This run uses the IHP SG13G2 PDK with a modified .lib file. The gates' delay, capacitance and power values were changed, so the results differ from those of the original IHP SG13G2. The other PDK files (.lef, .gds, wire RC) are unchanged.

--- config.mk ---
export PLATFORM = ihp-sg13g2
export DESIGN_NAME = dmem_arbiter_flat
export DESIGN_NICKNAME = d
export VERILOG_FILES = /design/src/rtl/dmem_arb_pkg.sv /design/src/rtl/dmem_arbiter_if.sv /design/src/rtl/dmem_arbiter_rr_arb2.sv /design/src/rtl/dmem_arbiter.sv /design/src/flat_wrapper.sv
export SDC_FILE = /design/constraint.sdc
export NUM_CORES = 1
export LEC_CHECK = 0
export BUFFER_PORTS_ARGS = -buffer_cell sg13g2_buf_2
export CORE_MARGIN = 25
export CORE_UTILIZATION = 30
export CTS_BUF_LIST = sg13g2_buf_8 sg13g2_buf_16
export DETAILED_ROUTE_END_ITERATION = 10
export LIB_FILES = /design/modified/sg13g2_stdcell_typ_1p20V_25C.lib
export SETUP_SLACK_MARGIN = 0.5
export SLEW_MARGIN = 20
export SYNTH_ARGS = -nofsm -noshare
export SYNTH_HDL_FRONTEND = slang
export SYNTH_SLANG_ARGS = --single-unit
--- constraint.sdc ---
create_clock -name clk -period 2.66 [get_ports clk]
set_clock_uncertainty 0.05 [all_clocks]
set_input_delay 0.266 -clock clk [delete_from_list [all_inputs] [get_ports clk]]
set_output_delay 0.266 -clock clk [all_outputs]
set_load 0.005 [all_outputs]
--- src/rtl/dmem_arb_pkg.sv ---
// Shared definitions for the data-memory arbiter slice.
//   DEF_ADDR_W / DEF_DATA_W : default memory address / data widths
//   state_t                 : access sequencer states
//   req_id_t, REQ_CORE/AUX  : requester identifiers (0 = load/store unit, 1 = debug/DMA)
package dmem_arb_pkg;

  localparam int DEF_ADDR_W = 4;
  localparam int DEF_DATA_W = 8;

  typedef enum logic [1:0] {
    IDLE   = 2'd0,
    ACCESS = 2'd1,
    ACK    = 2'd2
  } state_t;

  typedef logic req_id_t;

  localparam req_id_t REQ_CORE = 1'b0;
  localparam req_id_t REQ_AUX  = 1'b1;

endpackage

--- src/rtl/dmem_arbiter_if.sv ---
// Bus bundle between the two requesters, the arbiter and the data memory.
//   Req*/WE*/Addr*/DataIn* : requester commands (valid at the IDLE sampling edge)
//   Ack*/DataOut*          : one-cycle completion pulse and held read data
//   Mem_*                  : single-port memory control and data
//   Busy                   : arbiter is not idle
// Modport slave is the arbiter's view; master is the requesters'/memory's view.
interface dmem_arbiter_if
  import dmem_arb_pkg::*;
#(
  parameter int ADDR_W = DEF_ADDR_W,
  parameter int DATA_W = DEF_DATA_W
);

  logic              Req0;
  logic              WE0;
  logic [ADDR_W-1:0] Addr0;
  logic [DATA_W-1:0] DataIn0;
  logic              Ack0;
  logic [DATA_W-1:0] DataOut0;

  logic              Req1;
  logic              WE1;
  logic [ADDR_W-1:0] Addr1;
  logic [DATA_W-1:0] DataIn1;
  logic              Ack1;
  logic [DATA_W-1:0] DataOut1;

  logic              Mem_E;
  logic              Mem_WE;
  logic [ADDR_W-1:0] Mem_Addr;
  logic [DATA_W-1:0] Mem_DataIn;
  logic [DATA_W-1:0] Mem_DataOut;
  logic              Busy;

  modport slave (
    input  Req0, WE0, Addr0, DataIn0,
    input  Req1, WE1, Addr1, DataIn1,
    output Ack0, DataOut0, Ack1, DataOut1,
    output Mem_E, Mem_WE, Mem_Addr, Mem_DataIn, Busy,
    input  Mem_DataOut
  );

  modport master (
    output Req0, WE0, Addr0, DataIn0,
    output Req1, WE1, Addr1, DataIn1,
    input  Ack0, DataOut0, Ack1, DataOut1,
    input  Mem_E, Mem_WE, Mem_Addr, Mem_DataIn, Busy,
    output Mem_DataOut
  );

endinterface

--- src/rtl/dmem_arbiter_rr_arb2.sv ---
// Two-way round-robin picker.
//   req[1:0]  : request levels
//   advance   : commit the current pick as the new last grant
//   gnt_valid : at least one request present
//   gnt_id    : chosen requester; on a tie, the one not granted last
module rr_arb2
  import dmem_arb_pkg::*;
(
  input  logic       clk,
  input  logic       rst,
  input  logic [1:0] req,
  input  logic       advance,
  output logic       gnt_valid,
  output req_id_t    gnt_id
);

  req_id_t last_grant_q;

  always_comb begin
    gnt_valid = |req;
    if (req == 2'b11) gnt_id = ~last_grant_q;
    else              gnt_id = req[1] ? REQ_AUX : REQ_CORE;
  end

  // Reset to REQ_AUX so the load/store unit wins the first tie.
  always_ff @(posedge clk or posedge rst) begin
    if (rst)                       last_grant_q <= REQ_AUX;
    else if (advance && gnt_valid) last_grant_q <= gnt_id;
  end

endmodule

--- src/rtl/dmem_arbiter.sv ---
// Round-robin arbiter and access sequencer for the single-port data memory.
//   clk, rst : clock, asynchronous active-high reset
//   bus      : requester commands/acks and memory control (see dmem_arbiter_if)
// Each granted request runs IDLE -> ACCESS (one memory cycle) -> ACK (one-cycle
// pulse); every output is a flop so nothing combinational reaches the memory.
module dmem_arbiter
  import dmem_arb_pkg::*;
#(
  parameter int ADDR_W = DEF_ADDR_W,
  parameter int DATA_W = DEF_DATA_W
)(
  input logic           clk,
  input logic           rst,
  dmem_arbiter_if.slave bus
);

  state_t            state_q,    state_d;
  req_id_t           gnt_q,      gnt_d;
  logic              mem_e_q,    mem_e_d;
  logic              mem_we_q,   mem_we_d;
  logic [ADDR_W-1:0] mem_addr_q, mem_addr_d;
  logic [DATA_W-1:0] mem_din_q,  mem_din_d;
  logic [DATA_W-1:0] dout0_q,    dout0_d;
  logic [DATA_W-1:0] dout1_q,    dout1_d;
  logic              ack0_q,     ack0_d;
  logic              ack1_q,     ack1_d;
  logic              busy_q,     busy_d;

  logic    gnt_valid;
  req_id_t gnt_id;

  // The picker only commits while the sequencer is idle, so requests raised
  // during ACCESS/ACK simply wait for the next IDLE sample.
  rr_arb2 u_rr_arb2 (
    .clk       (clk),
    .rst       (rst),
    .req       ({bus.Req1, bus.Req0}),
    .advance   (state_q == IDLE),
    .gnt_valid (gnt_valid),
    .gnt_id    (gnt_id)
  );

  always_comb begin
    // NOTE: every signal gets a default before the case so no path leaves it
    // unassigned; otherwise synthesis would infer a latch.
    state_d    = state_q;
    gnt_d      = gnt_q;
    mem_e_d    = 1'b0;
    mem_we_d   = 1'b0;
    mem_addr_d = mem_addr_q;
    mem_din_d  = mem_din_q;
    dout0_d    = dout0_q;
    dout1_d    = dout1_q;
    ack0_d     = 1'b0;
    ack1_d     = 1'b0;

    case (state_q)
      IDLE: begin
        if (gnt_valid) begin
          state_d    = ACCESS;
          gnt_d      = gnt_id;
          mem_e_d    = 1'b1;
          mem_we_d   = (gnt_id == REQ_AUX) ? bus.WE1     : bus.WE0;
          mem_addr_d = (gnt_id == REQ_AUX) ? bus.Addr1   : bus.Addr0;
          mem_din_d  = (gnt_id == REQ_AUX) ? bus.DataIn1 : bus.DataIn0;
        end
      end
      ACCESS: begin
        // Read data is captured on the same edge a write would commit.
        if (!mem_we_q) begin
          if (gnt_q == REQ_AUX) dout1_d = bus.Mem_DataOut;
          else                  dout0_d = bus.Mem_DataOut;
        end
        ack0_d  = (gnt_q == REQ_CORE);
        ack1_d  = (gnt_q == REQ_AUX);
        state_d = ACK;
      end
      ACK:     state_d = IDLE;
      default: state_d = IDLE;
    endcase

    busy_d = (state_d != IDLE);
  end

  // NOTE: sequential state uses non-blocking assignments so every flop samples
  // the pre-edge values regardless of statement order.
  always_ff @(posedge clk or posedge rst) begin
    // NOTE: the asynchronous reset drops Mem_E at once, aborting an in-flight
    // write before its commit edge and suppressing any pending Ack.
    if (rst) begin
      state_q    <= IDLE;
      gnt_q      <= REQ_CORE;
      mem_e_q    <= 1'b0;
      mem_we_q   <= 1'b0;
      mem_addr_q <= '0;
      mem_din_q  <= '0;
      dout0_q    <= '0;
      dout1_q    <= '0;
      ack0_q     <= 1'b0;
      ack1_q     <= 1'b0;
      busy_q     <= 1'b0;
    end else begin
      state_q    <= state_d;
      gnt_q      <= gnt_d;
      mem_e_q    <= mem_e_d;
      mem_we_q   <= mem_we_d;
      mem_addr_q <= mem_addr_d;
      mem_din_q  <= mem_din_d;
      dout0_q    <= dout0_d;
      dout1_q    <= dout1_d;
      ack0_q     <= ack0_d;
      ack1_q     <= ack1_d;
      busy_q     <= busy_d;
    end
  end

  assign bus.Mem_E      = mem_e_q;
  assign bus.Mem_WE     = mem_we_q;
  assign bus.Mem_Addr   = mem_addr_q;
  assign bus.Mem_DataIn = mem_din_q;
  assign bus.DataOut0   = dout0_q;
  assign bus.DataOut1   = dout1_q;
  assign bus.Ack0       = ack0_q;
  assign bus.Ack1       = ack1_q;
  assign bus.Busy       = busy_q;

endmodule

--- src/flat_wrapper.sv ---
// flat-port wrapper written by rule: the top's interface ports become plain ports
module dmem_arbiter_flat import dmem_arb_pkg::*;
#(
  parameter int ADDR_W = DEF_ADDR_W,
  parameter int DATA_W = DEF_DATA_W
)
  (clk, rst, bus_Req0, bus_WE0, bus_Addr0, bus_DataIn0, bus_Req1, bus_WE1, bus_Addr1, bus_DataIn1, bus_Ack0, bus_DataOut0, bus_Ack1, bus_DataOut1, bus_Mem_E, bus_Mem_WE, bus_Mem_Addr, bus_Mem_DataIn, bus_Busy, bus_Mem_DataOut);
  dmem_arbiter_if #(.ADDR_W(ADDR_W), .DATA_W(DATA_W)) bus_i ();
  input logic clk;
  input logic rst;
  input wire logic [$bits(bus_i.Req0)-1:0] bus_Req0;
  input wire logic [$bits(bus_i.WE0)-1:0] bus_WE0;
  input wire logic [$bits(bus_i.Addr0)-1:0] bus_Addr0;
  input wire logic [$bits(bus_i.DataIn0)-1:0] bus_DataIn0;
  input wire logic [$bits(bus_i.Req1)-1:0] bus_Req1;
  input wire logic [$bits(bus_i.WE1)-1:0] bus_WE1;
  input wire logic [$bits(bus_i.Addr1)-1:0] bus_Addr1;
  input wire logic [$bits(bus_i.DataIn1)-1:0] bus_DataIn1;
  output wire logic [$bits(bus_i.Ack0)-1:0] bus_Ack0;
  output wire logic [$bits(bus_i.DataOut0)-1:0] bus_DataOut0;
  output wire logic [$bits(bus_i.Ack1)-1:0] bus_Ack1;
  output wire logic [$bits(bus_i.DataOut1)-1:0] bus_DataOut1;
  output wire logic [$bits(bus_i.Mem_E)-1:0] bus_Mem_E;
  output wire logic [$bits(bus_i.Mem_WE)-1:0] bus_Mem_WE;
  output wire logic [$bits(bus_i.Mem_Addr)-1:0] bus_Mem_Addr;
  output wire logic [$bits(bus_i.Mem_DataIn)-1:0] bus_Mem_DataIn;
  output wire logic [$bits(bus_i.Busy)-1:0] bus_Busy;
  input wire logic [$bits(bus_i.Mem_DataOut)-1:0] bus_Mem_DataOut;
  assign bus_i.Req0 = bus_Req0;
  assign bus_i.WE0 = bus_WE0;
  assign bus_i.Addr0 = bus_Addr0;
  assign bus_i.DataIn0 = bus_DataIn0;
  assign bus_i.Req1 = bus_Req1;
  assign bus_i.WE1 = bus_WE1;
  assign bus_i.Addr1 = bus_Addr1;
  assign bus_i.DataIn1 = bus_DataIn1;
  assign bus_Ack0 = bus_i.Ack0;
  assign bus_DataOut0 = bus_i.DataOut0;
  assign bus_Ack1 = bus_i.Ack1;
  assign bus_DataOut1 = bus_i.DataOut1;
  assign bus_Mem_E = bus_i.Mem_E;
  assign bus_Mem_WE = bus_i.Mem_WE;
  assign bus_Mem_Addr = bus_i.Mem_Addr;
  assign bus_Mem_DataIn = bus_i.Mem_DataIn;
  assign bus_Busy = bus_i.Busy;
  assign bus_i.Mem_DataOut = bus_Mem_DataOut;
  dmem_arbiter #(.ADDR_W(ADDR_W), .DATA_W(DATA_W)) u_core (.clk(clk), .rst(rst), .bus(bus_i));
endmodule
--- ihp-sg13g2_excerpts/config.mk ---
# Excerpt of ihp-sg13g2/config.mk
# The design's config.mk overrides what is set with ?=.
export DONT_USE_CELLS += \
sg13g2_lgcp_1 \
sg13g2_sighold \
sg13g2_slgcp_1 \
sg13g2_dfrbp_2
export IO_PLACER_V ?= Metal2
export IO_PLACER_H ?= Metal3
export CORE_MARGIN ?= 17.5
export PLACE_DENSITY ?= 0.65
export MIN_ROUTING_LAYER    ?= Metal2
export MAX_ROUTING_LAYER    ?= Metal5
--- ihp-sg13g2_excerpts/tech.lef ---
# Excerpt of ihp-sg13g2/lef/sg13g2_tech.lef
LAYER Metal1
  TYPE ROUTING ;
  DIRECTION HORIZONTAL ;
  PITCH 0.42 ;
  WIDTH 0.16 ;
END Metal1
LAYER Metal2
  TYPE ROUTING ;
  DIRECTION VERTICAL ;
  PITCH 0.48 ;
  WIDTH 0.20 ;
END Metal2
LAYER Metal3
  TYPE ROUTING ;
  DIRECTION HORIZONTAL ;
  PITCH 0.42 ;
  WIDTH 0.20 ;
END Metal3
LAYER Metal4
  TYPE ROUTING ;
  DIRECTION VERTICAL ;
  PITCH 0.48 ;
  WIDTH 0.20 ;
END Metal4
LAYER Metal5
  TYPE ROUTING ;
  DIRECTION HORIZONTAL ;
  PITCH 0.42 ;
  WIDTH 0.20 ;
END Metal5
# Excerpt of ihp-sg13g2/lef/sg13g2_stdcell.lef
SITE CoreSite
  CLASS CORE ;
  SIZE 0.48 BY 3.78 ;
END CoreSite
--- ihp-sg13g2_excerpts/setRC.tcl ---
# Excerpt of ihp-sg13g2/setRC.tcl
# kohm/um and pF/um, for estimates until the routed wires are extracted.
set_layer_rc -layer Metal2 -resistance 2.53519E-03 -capacitance 1.69121E-04
set_layer_rc -layer Metal3 -resistance 1.54329E-03 -capacitance 1.82832E-04
set_layer_rc -layer Metal4 -resistance 6.31424E-04 -capacitance 1.66454E-04
set_layer_rc -layer Metal5 -resistance 6.84051E-04 -capacitance 8.57431E-05
set_wire_rc -signal -resistance 2.07259E-03 -capacitance 1.73072E-04
set_wire_rc -clock -resistance 2.48603E-03 -capacitance 1.44812E-04
--- ihp-sg13g2_excerpts/modified/cells.lib ---
/* Modified .lib (not the original IHP SG13G2 values) */
/* Excerpt of the modified library that the flow read. Cells: for some kinds of gate, the type with
   the most total area after synthesis of the first run. It also covers part of the worst setup path
   after synthesis of the first run. Delay tables are given for some arcs of that path, cut to the
   rows and columns near its slews and loads. Where several tables fit an arc's edges, the slowest
   sets its delay; tables that set no delay on this path are left out. Further tables are examples,
   with their first few index points only. Other cells, attributes and tables are omitted. */
/* /design/modified/sg13g2_stdcell_typ_1p20V_25C.lib (modified) */
library (sg13g2_stdcell_typ_1p20V_25C) {
  delay_model : table_lookup;
  capacitive_load_unit (1,pf);
  leakage_power_unit : "1pW";
  time_unit : "1ns";
  voltage_unit : "1V";
  input_threshold_pct_fall : 50;
  input_threshold_pct_rise : 50;
  nom_voltage : 1.2;
  output_threshold_pct_fall : 50;
  output_threshold_pct_rise : 50;
  slew_lower_threshold_pct_fall : 20;
  slew_lower_threshold_pct_rise : 20;
  slew_upper_threshold_pct_fall : 80;
  slew_upper_threshold_pct_rise : 80;
  power_lut_template (POWER_7x7ds1) {
    variable_1 : input_transition_time;
    variable_2 : total_output_net_capacitance;
  }
  lu_table_template (TIMING_DELAY_7x7ds1) {
    variable_1 : input_net_transition;
    variable_2 : total_output_net_capacitance;
  }
  power_lut_template (passive_POWER_7x1ds1) {
    variable_1 : input_transition_time;
  }
  cell (sg13g2_a221oi_1) {
    area : 14.5152;
    cell_leakage_power : 85.2422;
    pin (Y) {
      direction : "output";
      function : "!((A1*A2)+(B1*B2)+C1)";
      timing () {
        related_pin : "A1";
        timing_sense : negative_unate;
        timing_type : combinational;
        cell_rise (TIMING_DELAY_7x7ds1) {
          index_1 ("0.0186, 0.0966");
          index_2 ("0.001, 0.0234, 0.039");
          values ( \
            "0.126012, 0.362673, 0.525007", \
            "0.159462, 0.398604, 0.561341" \
          );
        }
      }
      internal_power () {
        related_pin : "C1";
        rise_power (POWER_7x7ds1) {
          index_1 ("0.0186, 0.0966, 0.174");
          index_2 ("0.001, 0.0234, 0.039");
          values ( \
            "0.00440112, 0.00477013, 0.00477136", \
            "0.00423191, 0.0044879, 0.00452874", \
            "0.00439087, 0.00449375, 0.00445847" \
          );
        }
      }
    }
    pin (A1) {
      direction : "input";
      capacitance : 0.00290722;
      rise_capacitance : 0.00288242;
      fall_capacitance : 0.00293201;
    }
    pin (A2) {
      direction : "input";
      capacitance : 0.00294242;
      rise_capacitance : 0.00298974;
      fall_capacitance : 0.00289511;
    }
    pin (B1) {
      direction : "input";
      capacitance : 0.00286604;
      rise_capacitance : 0.00285789;
      fall_capacitance : 0.00287419;
    }
    pin (B2) {
      direction : "input";
      capacitance : 0.00296018;
      rise_capacitance : 0.00302354;
      fall_capacitance : 0.00289682;
    }
    pin (C1) {
      direction : "input";
      capacitance : 0.00279878;
      rise_capacitance : 0.0028747;
      fall_capacitance : 0.00272286;
    }
  }
  cell (sg13g2_and2_1) {
    area : 9.072;
    cell_leakage_power : 119.721;
    pin (X) {
      direction : "output";
      function : "(A*B)";
      timing () {
        related_pin : "A";
        timing_sense : positive_unate;
        timing_type : combinational;
        cell_rise (TIMING_DELAY_7x7ds1) {
          index_1 ("0.0186, 0.0966");
          index_2 ("0.001, 0.0234");
          values ( \
            "0.0855238, 0.174256", \
            "0.127048, 0.217036" \
          );
        }
      }
    }
    pin (A) {
      direction : "input";
      capacitance : 0.00355958;
      rise_capacitance : 0.00356212;
      fall_capacitance : 0.00355704;
    }
    pin (B) {
      direction : "input";
      capacitance : 0.00355057;
      rise_capacitance : 0.0036253;
      fall_capacitance : 0.00347584;
    }
  }
  cell (sg13g2_buf_1) {
    area : 7.2576;
    cell_leakage_power : 69.4997;
    pin (X) {
      direction : "output";
      function : "A";
      timing () {
        related_pin : "A";
        timing_sense : positive_unate;
        timing_type : combinational;
        cell_rise (TIMING_DELAY_7x7ds1) {
          index_1 ("0.0186, 0.0966");
          index_2 ("0.001, 0.0234, 0.039");
          values ( \
            "0.0740543, 0.171819, 0.236748", \
            "0.123632, 0.22235, 0.287384" \
          );
        }
      }
    }
    pin (A) {
      direction : "input";
      capacitance : 0.00230866;
      rise_capacitance : 0.00233858;
      fall_capacitance : 0.00227873;
    }
  }
  cell (sg13g2_dfrbpq_1) {
    area : 48.9888;
    cell_leakage_power : 260.363;
    pin (Q) {
      direction : "output";
      function : "IQ";
      timing () {
        related_pin : "CLK";
        timing_sense : non_unate;
        timing_type : rising_edge;
        cell_fall (TIMING_DELAY_7x7ds1) {
          index_1 ("0.0186, 0.0966");
          index_2 ("0.001, 0.0234");
          values ( \
            "0.231428, 0.313677", \
            "0.287841, 0.370279" \
          );
        }
      }
    }
    pin (CLK) {
      direction : "input";
      capacitance : 0.00288047;
      rise_capacitance : 0.00308812;
      fall_capacitance : 0.0026382;
      internal_power () {
        rise_power (passive_POWER_7x1ds1) {
          index_1 ("0.0186, 0.0966");
          values ( \
            "0.0114887, 0.0110869" \
          );
        }
      }
    }
    pin (D) {
      direction : "input";
      capacitance : 0.0014764;
      rise_capacitance : 0.00146591;
      fall_capacitance : 0.00148691;
    }
    pin (RESET_B) {
      direction : "input";
      capacitance : 0.00529013;
      rise_capacitance : 0.00530045;
      fall_capacitance : 0.00528152;
    }
    ff (IQ,IQN) {
      clear : "RESET_B'";
      clocked_on : "CLK";
      next_state : "D";
    }
  }
  cell (sg13g2_inv_1) {
    area : 5.4432;
    cell_leakage_power : 44.1022;
    pin (Y) {
      direction : "output";
      function : "!(A)";
      timing () {
        related_pin : "A";
        timing_sense : negative_unate;
        timing_type : combinational;
        cell_rise (TIMING_DELAY_7x7ds1) {
          index_1 ("0.0186, 0.0966, 0.174");
          index_2 ("0.001, 0.0234, 0.039");
          values ( \
            "0.0372221, 0.153663, 0.231928", \
            "0.0720985, 0.230556, 0.311939", \
            "0.0895213, 0.291464, 0.382339" \
          );
        }
      }
    }
    pin (A) {
      direction : "input";
      capacitance : 0.00369901;
      rise_capacitance : 0.00376577;
      fall_capacitance : 0.00363227;
    }
  }
  cell (sg13g2_mux2_1) {
    area : 18.144;
    cell_leakage_power : 248.802;
    pin (X) {
      direction : "output";
      function : "(!S*A0)+(S*A1)";
      timing () {
        related_pin : "S";
        timing_sense : negative_unate;
        timing_type : combinational;
        when : "(A0 * !A1)";
        cell_fall (TIMING_DELAY_7x7ds1) {
          index_1 ("0.3294, 0.6408, 1.263");
          index_2 ("0.001, 0.0234");
          values ( \
            "0.36924, 0.478109", \
            "0.442888, 0.551796", \
            "0.544893, 0.654986" \
          );
        }
      }
      internal_power () {
        related_pin : "S";
        rise_power (POWER_7x7ds1) {
          index_1 ("0.0186, 0.0966");
          index_2 ("0.001, 0.0234, 0.039");
          values ( \
            "0.00798756, 0.00832249, 0.00834669", \
            "0.00790718, 0.00822512, 0.00827651" \
          );
        }
      }
    }
    pin (A0) {
      direction : "input";
      capacitance : 0.00328105;
      rise_capacitance : 0.00333115;
      fall_capacitance : 0.00323093;
    }
    pin (A1) {
      direction : "input";
      capacitance : 0.00340384;
      rise_capacitance : 0.00345374;
      fall_capacitance : 0.00335394;
    }
    pin (S) {
      direction : "input";
      capacitance : 0.00595937;
      rise_capacitance : 0.00601398;
      fall_capacitance : 0.00590476;
    }
  }
  cell (sg13g2_nand2b_2) {
    area : 14.5152;
    cell_leakage_power : 149.71;
    pin (Y) {
      direction : "output";
      function : "!(!A_N*B)";
      timing () {
        related_pin : "A_N";
        timing_sense : positive_unate;
        timing_type : combinational;
        cell_fall (TIMING_DELAY_7x7ds1) {
          index_1 ("0.0186, 0.0966");
          index_2 ("0.001, 0.0468");
          values ( \
            "0.106109, 0.237174", \
            "0.154208, 0.285555" \
          );
        }
      }
    }
    pin (A_N) {
      direction : "input";
      capacitance : 0.00217768;
      rise_capacitance : 0.00220977;
      fall_capacitance : 0.00214561;
    }
    pin (B) {
      direction : "input";
      capacitance : 0.0055595;
      rise_capacitance : 0.0056513;
      fall_capacitance : 0.00546771;
    }
  }
  cell (sg13g2_nor2_1) {
    area : 7.2576;
    cell_leakage_power : 69.6557;
    pin (Y) {
      direction : "output";
      function : "!(A+B)";
    }
    pin (A) {
      direction : "input";
      capacitance : 0.00361841;
      rise_capacitance : 0.00358449;
      fall_capacitance : 0.00365232;
    }
    pin (B) {
      direction : "input";
      capacitance : 0.00347368;
      rise_capacitance : 0.0035614;
      fall_capacitance : 0.00338595;
    }
  }
  cell (sg13g2_nor3_2) {
    area : 16.3296;
    pin (Y) {
      direction : "output";
      function : "!(A+B+C)";
      timing () {
        related_pin : "C";
        timing_sense : negative_unate;
        timing_type : combinational;
        cell_rise (TIMING_DELAY_7x7ds1) {
          index_1 ("0.0186, 0.0966, 0.174");
          index_2 ("0.0468, 0.078, 0.1296");
          values ( \
            "0.38536, 0.593954, 0.938694", \
            "0.429915, 0.639599, 0.985557", \
            "0.476441, 0.686038, 1.03182" \
          );
        }
      }
    }
    pin (A) {
      direction : "input";
      capacitance : 0.00685403;
      rise_capacitance : 0.00677575;
      fall_capacitance : 0.00693231;
    }
    pin (B) {
      direction : "input";
      capacitance : 0.00684464;
      rise_capacitance : 0.00684268;
      fall_capacitance : 0.00684659;
    }
    pin (C) {
      direction : "input";
      capacitance : 0.0066305;
      rise_capacitance : 0.00683435;
      fall_capacitance : 0.00642664;
    }
  }
  cell (sg13g2_o21ai_1) {
    area : 9.072;
    cell_leakage_power : 65.8528;
    pin (Y) {
      direction : "output";
      function : "!((A1+A2)*B1)";
      timing () {
        related_pin : "A1";
        timing_sense : negative_unate;
        timing_type : combinational;
        cell_rise (TIMING_DELAY_7x7ds1) {
          index_1 ("0.0186, 0.0966");
          index_2 ("0.001, 0.0234");
          values ( \
            "0.0842203, 0.28177", \
            "0.120139, 0.3226" \
          );
        }
      }
    }
    pin (A1) {
      direction : "input";
      capacitance : 0.00492246;
      rise_capacitance : 0.0050577;
      fall_capacitance : 0.00478722;
    }
    pin (A2) {
      direction : "input";
      capacitance : 0.00487728;
      rise_capacitance : 0.00515021;
      fall_capacitance : 0.00460434;
    }
    pin (B1) {
      direction : "input";
      capacitance : 0.00468606;
      rise_capacitance : 0.00481745;
      fall_capacitance : 0.00455467;
    }
  }
  cell (sg13g2_or2_2) {
    area : 10.8864;
    cell_leakage_power : 102.553;
    pin (X) {
      direction : "output";
      function : "(A+B)";
      timing () {
        related_pin : "A";
        timing_sense : positive_unate;
        timing_type : combinational;
        cell_rise (TIMING_DELAY_7x7ds1) {
          index_1 ("0.0186, 0.0966, 0.174");
          index_2 ("0.001, 0.0468, 0.078");
          values ( \
            "0.104527, 0.216954, 0.28549", \
            "0.169752, 0.283385, 0.351895", \
            "0.214308, 0.331306, 0.399703" \
          );
        }
      }
    }
    pin (A) {
      direction : "input";
      capacitance : 0.0031438;
      rise_capacitance : 0.00312879;
      fall_capacitance : 0.00315881;
    }
    pin (B) {
      direction : "input";
      capacitance : 0.00292305;
      rise_capacitance : 0.00299012;
      fall_capacitance : 0.00285596;
    }
  }
}
Results with the modified .lib:
### After elaboration in Yosys (flattened, before gate mapping)

Index checks and enable logic that the tools add are counted.

* register bits: 37
* bits of input ports: 38
* output and inout bits: 33

* reduce and logical (&&, ||, !) cells: 7
* mux-type cells: 13
* bitwise gates (word level): 3
* equality and inequality tests: 2

Operators with widths (count)
* two-way mux 1 bit: 9
* two-way mux 8 bit: 1
* AND reduction 3 bit: 2
* two-way mux 4 bit: 1
* one-hot mux 2 bit (2 select lines): 1
* NOT 1 bit: 3
* equality test 2 x 1 -> 1 bit, second input constant: 1
* equality test 2 bit, second input constant: 1
* logical NOT 2 bit: 1
* two-way mux 2 bit: 1
* AND reduction 2 bit: 1
* nonzero test 2 bit: 1
* OR reduction 2 bit: 1
* logical AND 1 bit: 1

### Longest topological paths before layout

Gate-level depths: netlist of the first run.

* depth after elaboration: 5
* gate-level depth with buffers: 5
* mapped depth without buffers: 4

### By module

Synthesis of the first run repeated with hierarchy kept, for this count alone.

* cell total of the unflattened synthesis: 105
* area total of the unflattened synthesis: 2866.8 µm²

By module, submodules not included
* dmem_arbiter: area an instance 2756.1 µm², times used 1, sequential area each 1714.6 µm², cells an instance 97
* rr_arb2: area an instance 110.7 µm², times used 1, sequential area each 49.0 µm², cells an instance 8

### Worst setup path before layout of the first run

OpenSTA, ideal clock, no wires.

* path type: register to register
* start: register u_core.state_q[1]
* end: register u_core.dout0_q[0] (netlist: u_core.bus.DataOut0[0])
* buffers on the path: 0
* cell stages (with the launch flop): 4
* setup slack: 1082 ps
* library setup time: 197 ps
* data arrival time: 1331 ps
* cell sequence: dfrbpq_1 -> nand2b_2 -> nor3_2 -> mux2_1

* longest elaborated chain between the ends: 2

Ends and longest elaborated chain
* from (decl): line dmem_arbiter.sv:17 `state_t state_q, state_d;`
* from (signal assigned): line dmem_arbiter.sv:103 `state_q <= state_d;`
* equality test 2 x 1 -> 1 bit: line dmem_arbiter.sv:57 `case (state_q)`
* AND reduction 3 bit (no source line)
* to (signal assigned): line dmem_arbiter.sv:109 `dout0_q <= dout0_d;`
* to (decl): line dmem_arbiter.sv:23 `logic [DATA_W-1:0] dout0_q, dout0_d;`

Every way passes these cells.
A chain may end at the register's enable or synchronous reset.

### Worst setup path in the final report of the first run

* start: register u_core.state_q[1]
* end: register u_core.dout0_q[1] (netlist: u_core.bus.DataOut0[1])

Same word-level chain as after synthesis.

### Cells and area after synthesis of the first run, for the excerpt's cell types

Instances and area
* dfrbpq_1: count 36, area of all instances 1763.6 µm²
* mux2_1: count 17, area of all instances 308.4 µm²
* a221oi_1: count 12, area of all instances 174.2 µm²
* o21ai_1: count 13, area of all instances 117.9 µm²
* and2_1: count 12, area of all instances 108.9 µm²
* inv_1: count 18, area of all instances 98.0 µm²
* nor2_1: count 6, area of all instances 43.5 µm²
* buf_1: count 5, area of all instances 36.3 µm²
* nor3_2: count 2, area of all instances 32.7 µm²
* nand2b_2: count 1, area of all instances 14.5 µm²
* or2_2: count 1, area of all instances 10.9 µm²
* other types (8): count 24, area of all instances 240.9 µm²
* total: count 147, area of all instances 2949.8 µm²

### Slew, load and delay along the worst setup path after synthesis of the first run

OpenSTA, ideal clock, no wires.

* path type: register to register
* clock arrival at the launching flip-flop: 0.0000 ns

Arcs
* dfrbpq_1: pins CLK->Q, transitions rise->fall, input transition 0.0000 ns, fanout 4, load 0.0126 pF, arc delay 0.2606 ns, output arrival 0.2606 ns
* nand2b_2: pins A_N->Y, transitions fall->fall, input transition 0.0717 ns, fanout 5, load 0.0233 pF, arc delay 0.2026 ns, output arrival 0.4632 ns
* nor3_2: pins C->Y, transitions fall->rise, input transition 0.1235 ns, fanout 8, load 0.0481 pF, arc delay 0.4549 ns, output arrival 0.9181 ns
* mux2_1: pins S->X, transitions rise->fall, input transition 0.5042 ns, fanout 1, load 0.0015 pF, arc delay 0.4129 ns, output arrival 1.3311 ns

* data arrival time: 1.3311 ns
* required time: 2.4132 ns
* setup slack: 1.0822 ns

Results with the modified .lib:
==> parameters.txt, run 1 <==
Parameter                              Value

STA
  Transition time of the tightest slew-check pin    0.6420 ns
  Peak clock frequency supported by timing    554.7 MHz
  Hold violation count in the final report    0
  Slew Limit Headroom    74.40%
  Final setup vio count    0
  Sum Neg Setup Slack    0 ns
  Tmin final    1.803 ns
  RSZ-0062 raised after global routing    false
  Number of max-fanout violations in the final report    0
  Max Transition Viols Final    0
  Crit share post-route    67.78%

Final layout
  Fill cell total of the finished layout    597
  Fraction of layout instances using a drive strength above 1    35.15%
  Register Area    1764 sq um
  Multi-input combinational cell area    1016 sq um
  Post-synthesis to final-layout area growth    31.43%
  Antenna Diode Count    0
  Final net count    275
  Non-Filler Cell Area, Final    3877 sq um

Yosys
  Count of cell types in the netlist    19
  Synthesized-area fraction occupied by ao, oa, aoi and oai cells    15.24%
  Yosys warnings    1
  Main combinational cell family by area after synthesis    compound AO/OA/AOI/OAI gates
  Post-synthesis instance area    2950 sq um
  Share of the yosys chip area belonging to registers    59.79%
  Cells after synthesis    147
  Post-synthesis share of cell area spent on and, or, nand and nor gates    8.734%
  Xor/xnor cell area share of the yosys netlist    0%
  Number of synthesized register bits    36
  Avg Inst Size Synth    20.07 sq um
  Post-synth net total    185
  Multiplexer area fraction after synthesis    10.46%

Clock network
  PostCTS Resize Cnt    0
  Total CTS buffers    9
  TritonCTS clock tree    built
  H-tree depth    3
  Clock Pin Slew Worst Setup and Hold Paths    0.04 ns
  Post-CTS Hold Buffers    0
  Maximum clock insertion buffer count    2
  Post-CTS Setup Repair Bufs    0
  CTS sink cnt    36
  Worst-Skew Late Latency    0.28 ns
  Root cell of the clock tree    buf_8

Critical path
  List of cells traversed by the critical path    nand2b_2 > nor3_2 > mux2_1
  FF-to-FF End    u_core.bus.DataOut0[1]$_DFFE_PP0P_
  Family with the most delay on the worst path    simple AND/OR/NAND/NOR gates
  Required time of the critical path    2.69 ns
  Kind of start point of the critical path    flip-flop
  Instance count on the critical path    3
  CP peak stage delay    0.57 ns
  Critical path class    reg -> reg
  Timing startpoint of the critical path    u_core.state_q[1]$_DFF_PP0_
  Highest net fanout along the worst path    8
  Max stage delay cell, worst path    nor3_2
  CP Capture Type    flip-flop
  Crit path DAT    1.84 ns
  Worst setup path end    u_core.bus.DataOut0[1]$_DFFE_PP0P_
  Critical R2R Launch    u_core.state_q[1]$_DFF_PP0_
  Crit path buf inv count    0
  Flop2flop setup slack    0.86 ns
  Number of cells traversed by the worst register-to-register path    3

Worst hold path
  Min-Delay Path Class    in -> reg

Power and ir drop
  Worst supply voltage drop on vdd    2926 uV
  Power per unit of standard cell area    562.1 nW/um^2
  Static leakage power    310.9 nW

Place
  HPWL reported at the end of detailed placement    5.921 mm
  Dpl cell area    3643 sq um
  # port buffers    70
  Placer congestion estimate    0.5645

Floorplanning
  Die Y-Extent    149.2 microns
  I/O pin count    71
  Die X-Extent    149.2 microns
  Placement row count    25
  Standard cell core area    9299 sq um
  Initial cell density of the core    31.73%
  Number of tapcells    0
  Floorplan die area    22250 sq um

Detailed routing
  Detailed Route Iter0 Violations    75
  DRC violation count after routing    0
  Average wire per cell in the routed design    30.35 microns
  Total number of vias    1334
  Pre-antenna DRT Iters    4
  Vias/cell    5.582
  WL final    7.253 mm
  Antenna violation net count after detailed routing    0

Global route
  Combined global-route utilization of all metal layers    4.573%
  Maximum number of pins on one net before global-route repair    9
  Overflow after GRT    0
  Initial antenna violation count    0
  Vias in the first global route    1479
  Wire length of the first global-routing pass    10.49 mm

Run status
  Run status    completed

Job
  Max cap viols    0
[metal layers]
metal   wire length (microns)  vias up  global-route usage (%)
Metal1                      -      731                       -
Metal5                      0        -                       0
Metal3                   3581       23                   8.066
Metal2                   3575      580                   10.46
Metal4                     97        0                       0
[worst reg2reg max path: stages (launching register included)]
cell	delay, ns
dfrbpq_1	0.30
nand2b_2	0.22
nor3_2	0.57
mux2_1	0.46
[sequential cells by signal, indices dropped and copies added (netlist names)]
name,flops
u_core.bus.Mem_DataIn,8
u_core.u_rr_arb2.last_grant_q,1
u_core.bus.DataOut1,8
u_core.bus.Ack0,1
u_core.bus.Mem_WE,1
u_core.bus.Busy,1
u_core.state_q,2
u_core.gnt_q,1
u_core.bus.DataOut0,8
u_core.bus.Ack1,1
u_core.bus.Mem_Addr,4
[power by group]
| part | internal [mW] | switching [mW] | total, mW |
|---|---|---|---|
| sequential | 1.13 | 0.0931 | 1.23 |
| clock | 0.227 | 0.155 | 0.382 |
| combinational | 0.292 | 0.278 | 0.570 |
| total | 1.65 | 0.526 | 2.18 |
[final cells by class]
type	count	area share, %
clock buffers	9	5.475
clock inverters	4	0.5615
inverters	18	2.527
multi-input cells	84	26.20
flip-flops and latches	36	45.48
repair buffers	88	19.75
[cell families after synthesis]
logic type	after synthesis
DFF	36
buffers and inverters	27
and+or+nand+nor	27
muxes	17
AOI/OAI and AO/OA	40
[synth_stat cells]
| library cell | number | share of area (%) |
|---|---|---|
| mux2_1 | 17 | 10 |
| buf_2 | 4 | 1.2 |
| or2_2 | 1 | 0.37 |
| or2_1 | 1 | 0.31 |
| nand2b_2 | 1 | 0.49 |
| nor2b_1 | 1 | 0.31 |
| and2_1 | 12 | 3.7 |
| inv_1 | 18 | 3.3 |
| nor2_1 | 6 | 1.5 |
| nand2_2 | 1 | 0.37 |
| a21oi_1 | 3 | 0.92 |
| a22oi_1 | 12 | 4.4 |
| nand3_1 | 1 | 0.31 |
| buf_1 | 5 | 1.2 |
| nand2b_1 | 1 | 0.31 |
| nor3_2 | 2 | 1.1 |
| dfrbpq_1 | 36 | 60 |
| a221oi_1 | 12 | 5.9 |
| o21ai_1 | 13 | 4.0 |
[how the worst min path moves through the flow]
stage	startpoint	endpoint	cells after the start
6_report	bus_Addr0[1]	u_core.bus.Mem_Addr[1]$_DFFE_PP0P_	3
5_1_grt	bus_Addr0[1]	u_core.bus.Mem_Addr[1]$_DFFE_PP0P_	3
4_1_cts	bus_Addr0[1]	u_core.bus.Mem_Addr[1]$_DFFE_PP0P_	3
3_5_place_dp	u_core.state_q[1]$_DFF_PP0_	u_core.bus.Busy$_DFF_PP0_	1
3_3_place_gp	u_core.state_q[1]$_DFF_PP0_	u_core.bus.Busy$_DFF_PP0_	1
2_1_floorplan	u_core.u_rr_arb2.last_grant_q$_DFFE_PP1P_	u_core.u_rr_arb2.last_grant_q$_DFFE_PP1P_	2
[cell usage in the layout, fill, tap and decap left out]
| cell type | Yosys | final |
|---|---|---|
| buf_8 | 0 | 9 |
| buf_2 | 4 | 70 |
| nand2b_1 | 1 | 1 |
| buf_1 | 5 | 18 |
| nor2b_1 | 1 | 1 |
| or2_2 | 1 | 1 |
| a221oi_1 | 12 | 12 |
| o21ai_1 | 13 | 13 |
| or2_1 | 1 | 1 |
| nor2_1 | 6 | 6 |
| nor3_2 | 2 | 2 |
| nand3_1 | 1 | 1 |
| inv_1 | 18 | 22 |
| dfrbpq_1 | 36 | 36 |
| nand2_2 | 1 | 1 |
| a22oi_1 | 12 | 12 |
| mux2_1 | 17 | 17 |
| nand2b_2 | 1 | 1 |
| and2_1 | 12 | 12 |
| a21oi_1 | 3 | 3 |
[metrics by stage]
stage               util, %  power, mW  setup slack [ns]  hold slack, ns  std cells
floorplan                 -      1.529            0.7295          0.3459        147
global route          41.70      2.313            0.6895          0.1804        239
detailed placement    39.18      1.823            0.8437          0.3823        226
finish                41.70      2.179            0.8571          0.1908        239
CTS                   41.70      2.207            0.8222          0.1761        239
global placement      39.18      1.812            0.8729          0.3786        226
No activity file was read; power rests on OpenSTA's default activity.
==> run 2, diff against run 1 <==
- clock period: 2.66 -> 1.8 ns (I/O delays scaled with it)
Results with the modified .lib:
==> run 2 against run 1 <==
Against the previous run: non-clock buffer count increased by 8; sequential power increased by 48%; global-route usage increased by 0.16 points; power increased by 55%; clock power increased by 51%; via count increased by 6.3%; worst setup slack got worse by 0.44 ns; hold slack got worse by 0.088 ns; highest routed layer unchanged; register-to-register slack got worse by 0.44 ns; core utilization increased by 2.0 points.
==> parameters.txt, run 2 (same netlist as run 1, synthesis figures left out) <==
Parameter                              Value

Job
  Max cap viols    0 (unchanged)

STA
  Crit share post-route    76.99% (+9.2 points)
  Transition time of the tightest slew-check pin    0.3723 ns (-0.2697 ns)
  Hold violation count in the final report    0 (unchanged)
  Sum Neg Setup Slack    0 ns (unchanged)
  Max Transition Viols Final    0 (unchanged)
  Tmin final    1.386 ns (-0.4170 ns)
  Number of max-fanout violations in the final report    0 (unchanged)
  Final setup vio count    0 (unchanged)
  Peak clock frequency supported by timing    721.6 MHz (+30%)
  RSZ-0062 raised after global routing    true
  Slew Limit Headroom    85.15% (+11 points)
  Worst hold slack after final layout    0.1028 ns (-0.08795 ns)
  Setup slack after layout    0.4142 ns (-0.4430 ns)

Floorplanning
  Initial cell density of the core    31.73% (unchanged)
  Die X-Extent    149.2 microns (unchanged)
  Standard cell core area    9299 sq um (unchanged)
  Die Y-Extent    149.2 microns (unchanged)
  Number of tapcells    0 (unchanged)
  Floorplan die area    22250 sq um (unchanged)
  I/O pin count    71 (unchanged)
  Placement row count    25 (unchanged)

Clock network
  Root cell of the clock tree    buf_8
  Maximum clock insertion buffer count    2 (unchanged)
  Total CTS buffers    9 (unchanged)
  TritonCTS clock tree    built
  Worst-Skew Late Latency    0.27 ns (about the same)
  Post-CTS Hold Buffers    0 (unchanged)
  Clock Pin Slew Worst Setup and Hold Paths    0.04 ns (about the same)
  H-tree depth    3 (unchanged)
  CTS sink cnt    36 (unchanged)

Detailed routing
  Antenna violation net count after detailed routing    0 (unchanged)
  Vias/cell    5.672 (+1.6%)
  WL final    7.614 mm (+5.0%)
  Total number of vias    1418 (+6.3%)
  Average wire per cell in the routed design    30.46 microns (+0.36%)
  Pre-antenna DRT Iters    4 (unchanged)
  Detailed Route Iter0 Violations    62 (-17%)
  DRC violation count after routing    0 (unchanged)

Run status
  Run status    completed

Worst hold path
  Endpoint of the worst hold-timing path    u_core.bus.Mem_DataIn[0]$_DFFE_PP0P_
  Number of cells traversed by the worst hold path    3 (unchanged)
  Hold wc startpoint    bus_DataIn0[0]
  Min-Delay Path Class    in -> reg

Power and ir drop
  Static leakage power    304.1 nW (-2.2%)
  Worst supply voltage drop on vdd    5058 uV (+73%)
  Power per unit of standard cell area    829.9 nW/um^2 (+48%)

Critical path
  CP Capture Type    flip-flop
  Crit path DAT    1.43 ns (-0.41 ns)
  Flop2flop setup slack    0.41 ns (-0.44 ns)
  Kind of start point of the critical path    flip-flop
  Highest net fanout along the worst path    8 (unchanged)
  Number of cells traversed by the worst register-to-register path    4 (+1)
  Critical R2R Launch    u_core.state_q[1]$_DFF_PP0_
  FF-to-FF End    u_core.bus.DataOut1[4]$_DFFE_PP0P_
  Required time of the critical path    1.84 ns (-0.85 ns)
  Critical path class    reg -> reg

Final layout
  Number of cells in the finished layout apart from fillers    250 (+4.6%)
  Fraction of layout instances using a drive strength above 1    40.40% (+5.3 points)
  Final net count    283 (+2.9%)
  Commonest non-fill, non-tap cell in the layout    buf_2
  Post-synthesis to final-layout area growth    37.70%
  Antenna Diode Count    0 (unchanged)
  Highest-count cells in the layout ignoring fill and taps    buf_2 (75), dfrbpq_1 (33), inv_1 (23), mux2_1 (17), buf_1 (15)

Global route
  Wire length of the first global-routing pass    11.05 mm (+5.4%)
  Overflow after GRT    0 (unchanged)
  Initial antenna violation count    0 (unchanged)
  Maximum number of pins on one net before global-route repair    9 (unchanged)
  Vias in the first global route    1541 (+4.2%)
  Combined global-route utilization of all metal layers    4.732% (+0.16 points)

Place
  # port buffers    70 (unchanged)
  Dpl cells    227 (+0.44%)
  HPWL reported at the end of detailed placement    6.082 mm (+2.7%)
  Pre-CTS WS    0.2671 ns (-0.5766 ns)
  Placer congestion estimate    0.5494 (-2.7%)
==> run 2: how the worst max path moves through the flow <==
stage	depth (start not counted)	endpoint	startpoint
3_3_place_gp	4	u_core.bus.DataOut0[5]$_DFFE_PP0P_	u_core.state_q[1]$_DFF_PP0_
3_5_place_dp	4	u_core.bus.DataOut1[4]$_DFFE_PP0P_	u_core.gnt_q$_DFFE_PP0P_
5_1_grt	4	u_core.bus.DataOut1[2]$_DFFE_PP0P_	u_core.state_q[1]$_DFF_PP0_
6_report	4	u_core.bus.DataOut1[4]$_DFFE_PP0P_	u_core.state_q[1]$_DFF_PP0_
2_1_floorplan	3	u_core.bus.DataOut0[0]$_DFFE_PP0P_	u_core.state_q[1]$_DFF_PP0_
4_1_cts	4	u_core.bus.DataOut1[4]$_DFFE_PP0P_	u_core.state_q[1]$_DFF_PP0_
==> run 2: area by class of cell <==
class / count / area [sq um]
fill: 577 / 5236
sequential: 36 / 1769
multi-input combinational: 84 / 1020
timing repair buffer: 96 / 921.7
clock buffer: 9 / 212.3
inverter: 18 / 101.6
clock inverter: 7 / 38.10
==> run 2: report_power, final <==
group          total [mW]  switching, mW  internal [mW]
Clock               0.578          0.238          0.340
Sequential           1.82          0.141           1.68
Combinational       0.970          0.442          0.528
==> run 2: routing by layer <==
layer   GRT usage, %  routed length [microns]  up-vias
Metal5             0                        0        -
Metal4             0                       77        0
Metal1             -                        -      752
Metal3         7.954                     3577       26
Metal2         11.34                     3960      640
==> run 2: critical path, cell delays in order (launching register included) <==
cell and delay [ns]:
dfrbpq_2 0.29, nand2b_2 0.18, nor3_2 0.18, buf_8 0.21, mux2_1 0.28
==> run 2: repair_timing <==
item / 4_1_cts / 5_1_grt
pin swaps: 2 / 5
setup buffers: 5 / 2
resized for setup: 8 / 8
endpoints found under the setup margin: 30 / 30
==> run 2: stage by stage <==
stage               instance area, sq um  utilization, %  power (mW)
floorplan                           2957               -       2.263
global placement                    3665           39.41       2.687
detailed placement                  3665           39.41       2.712
CTS                                 3997           42.99       3.355
global route                        4062           43.69       3.577
finish                              4062           43.69       3.371
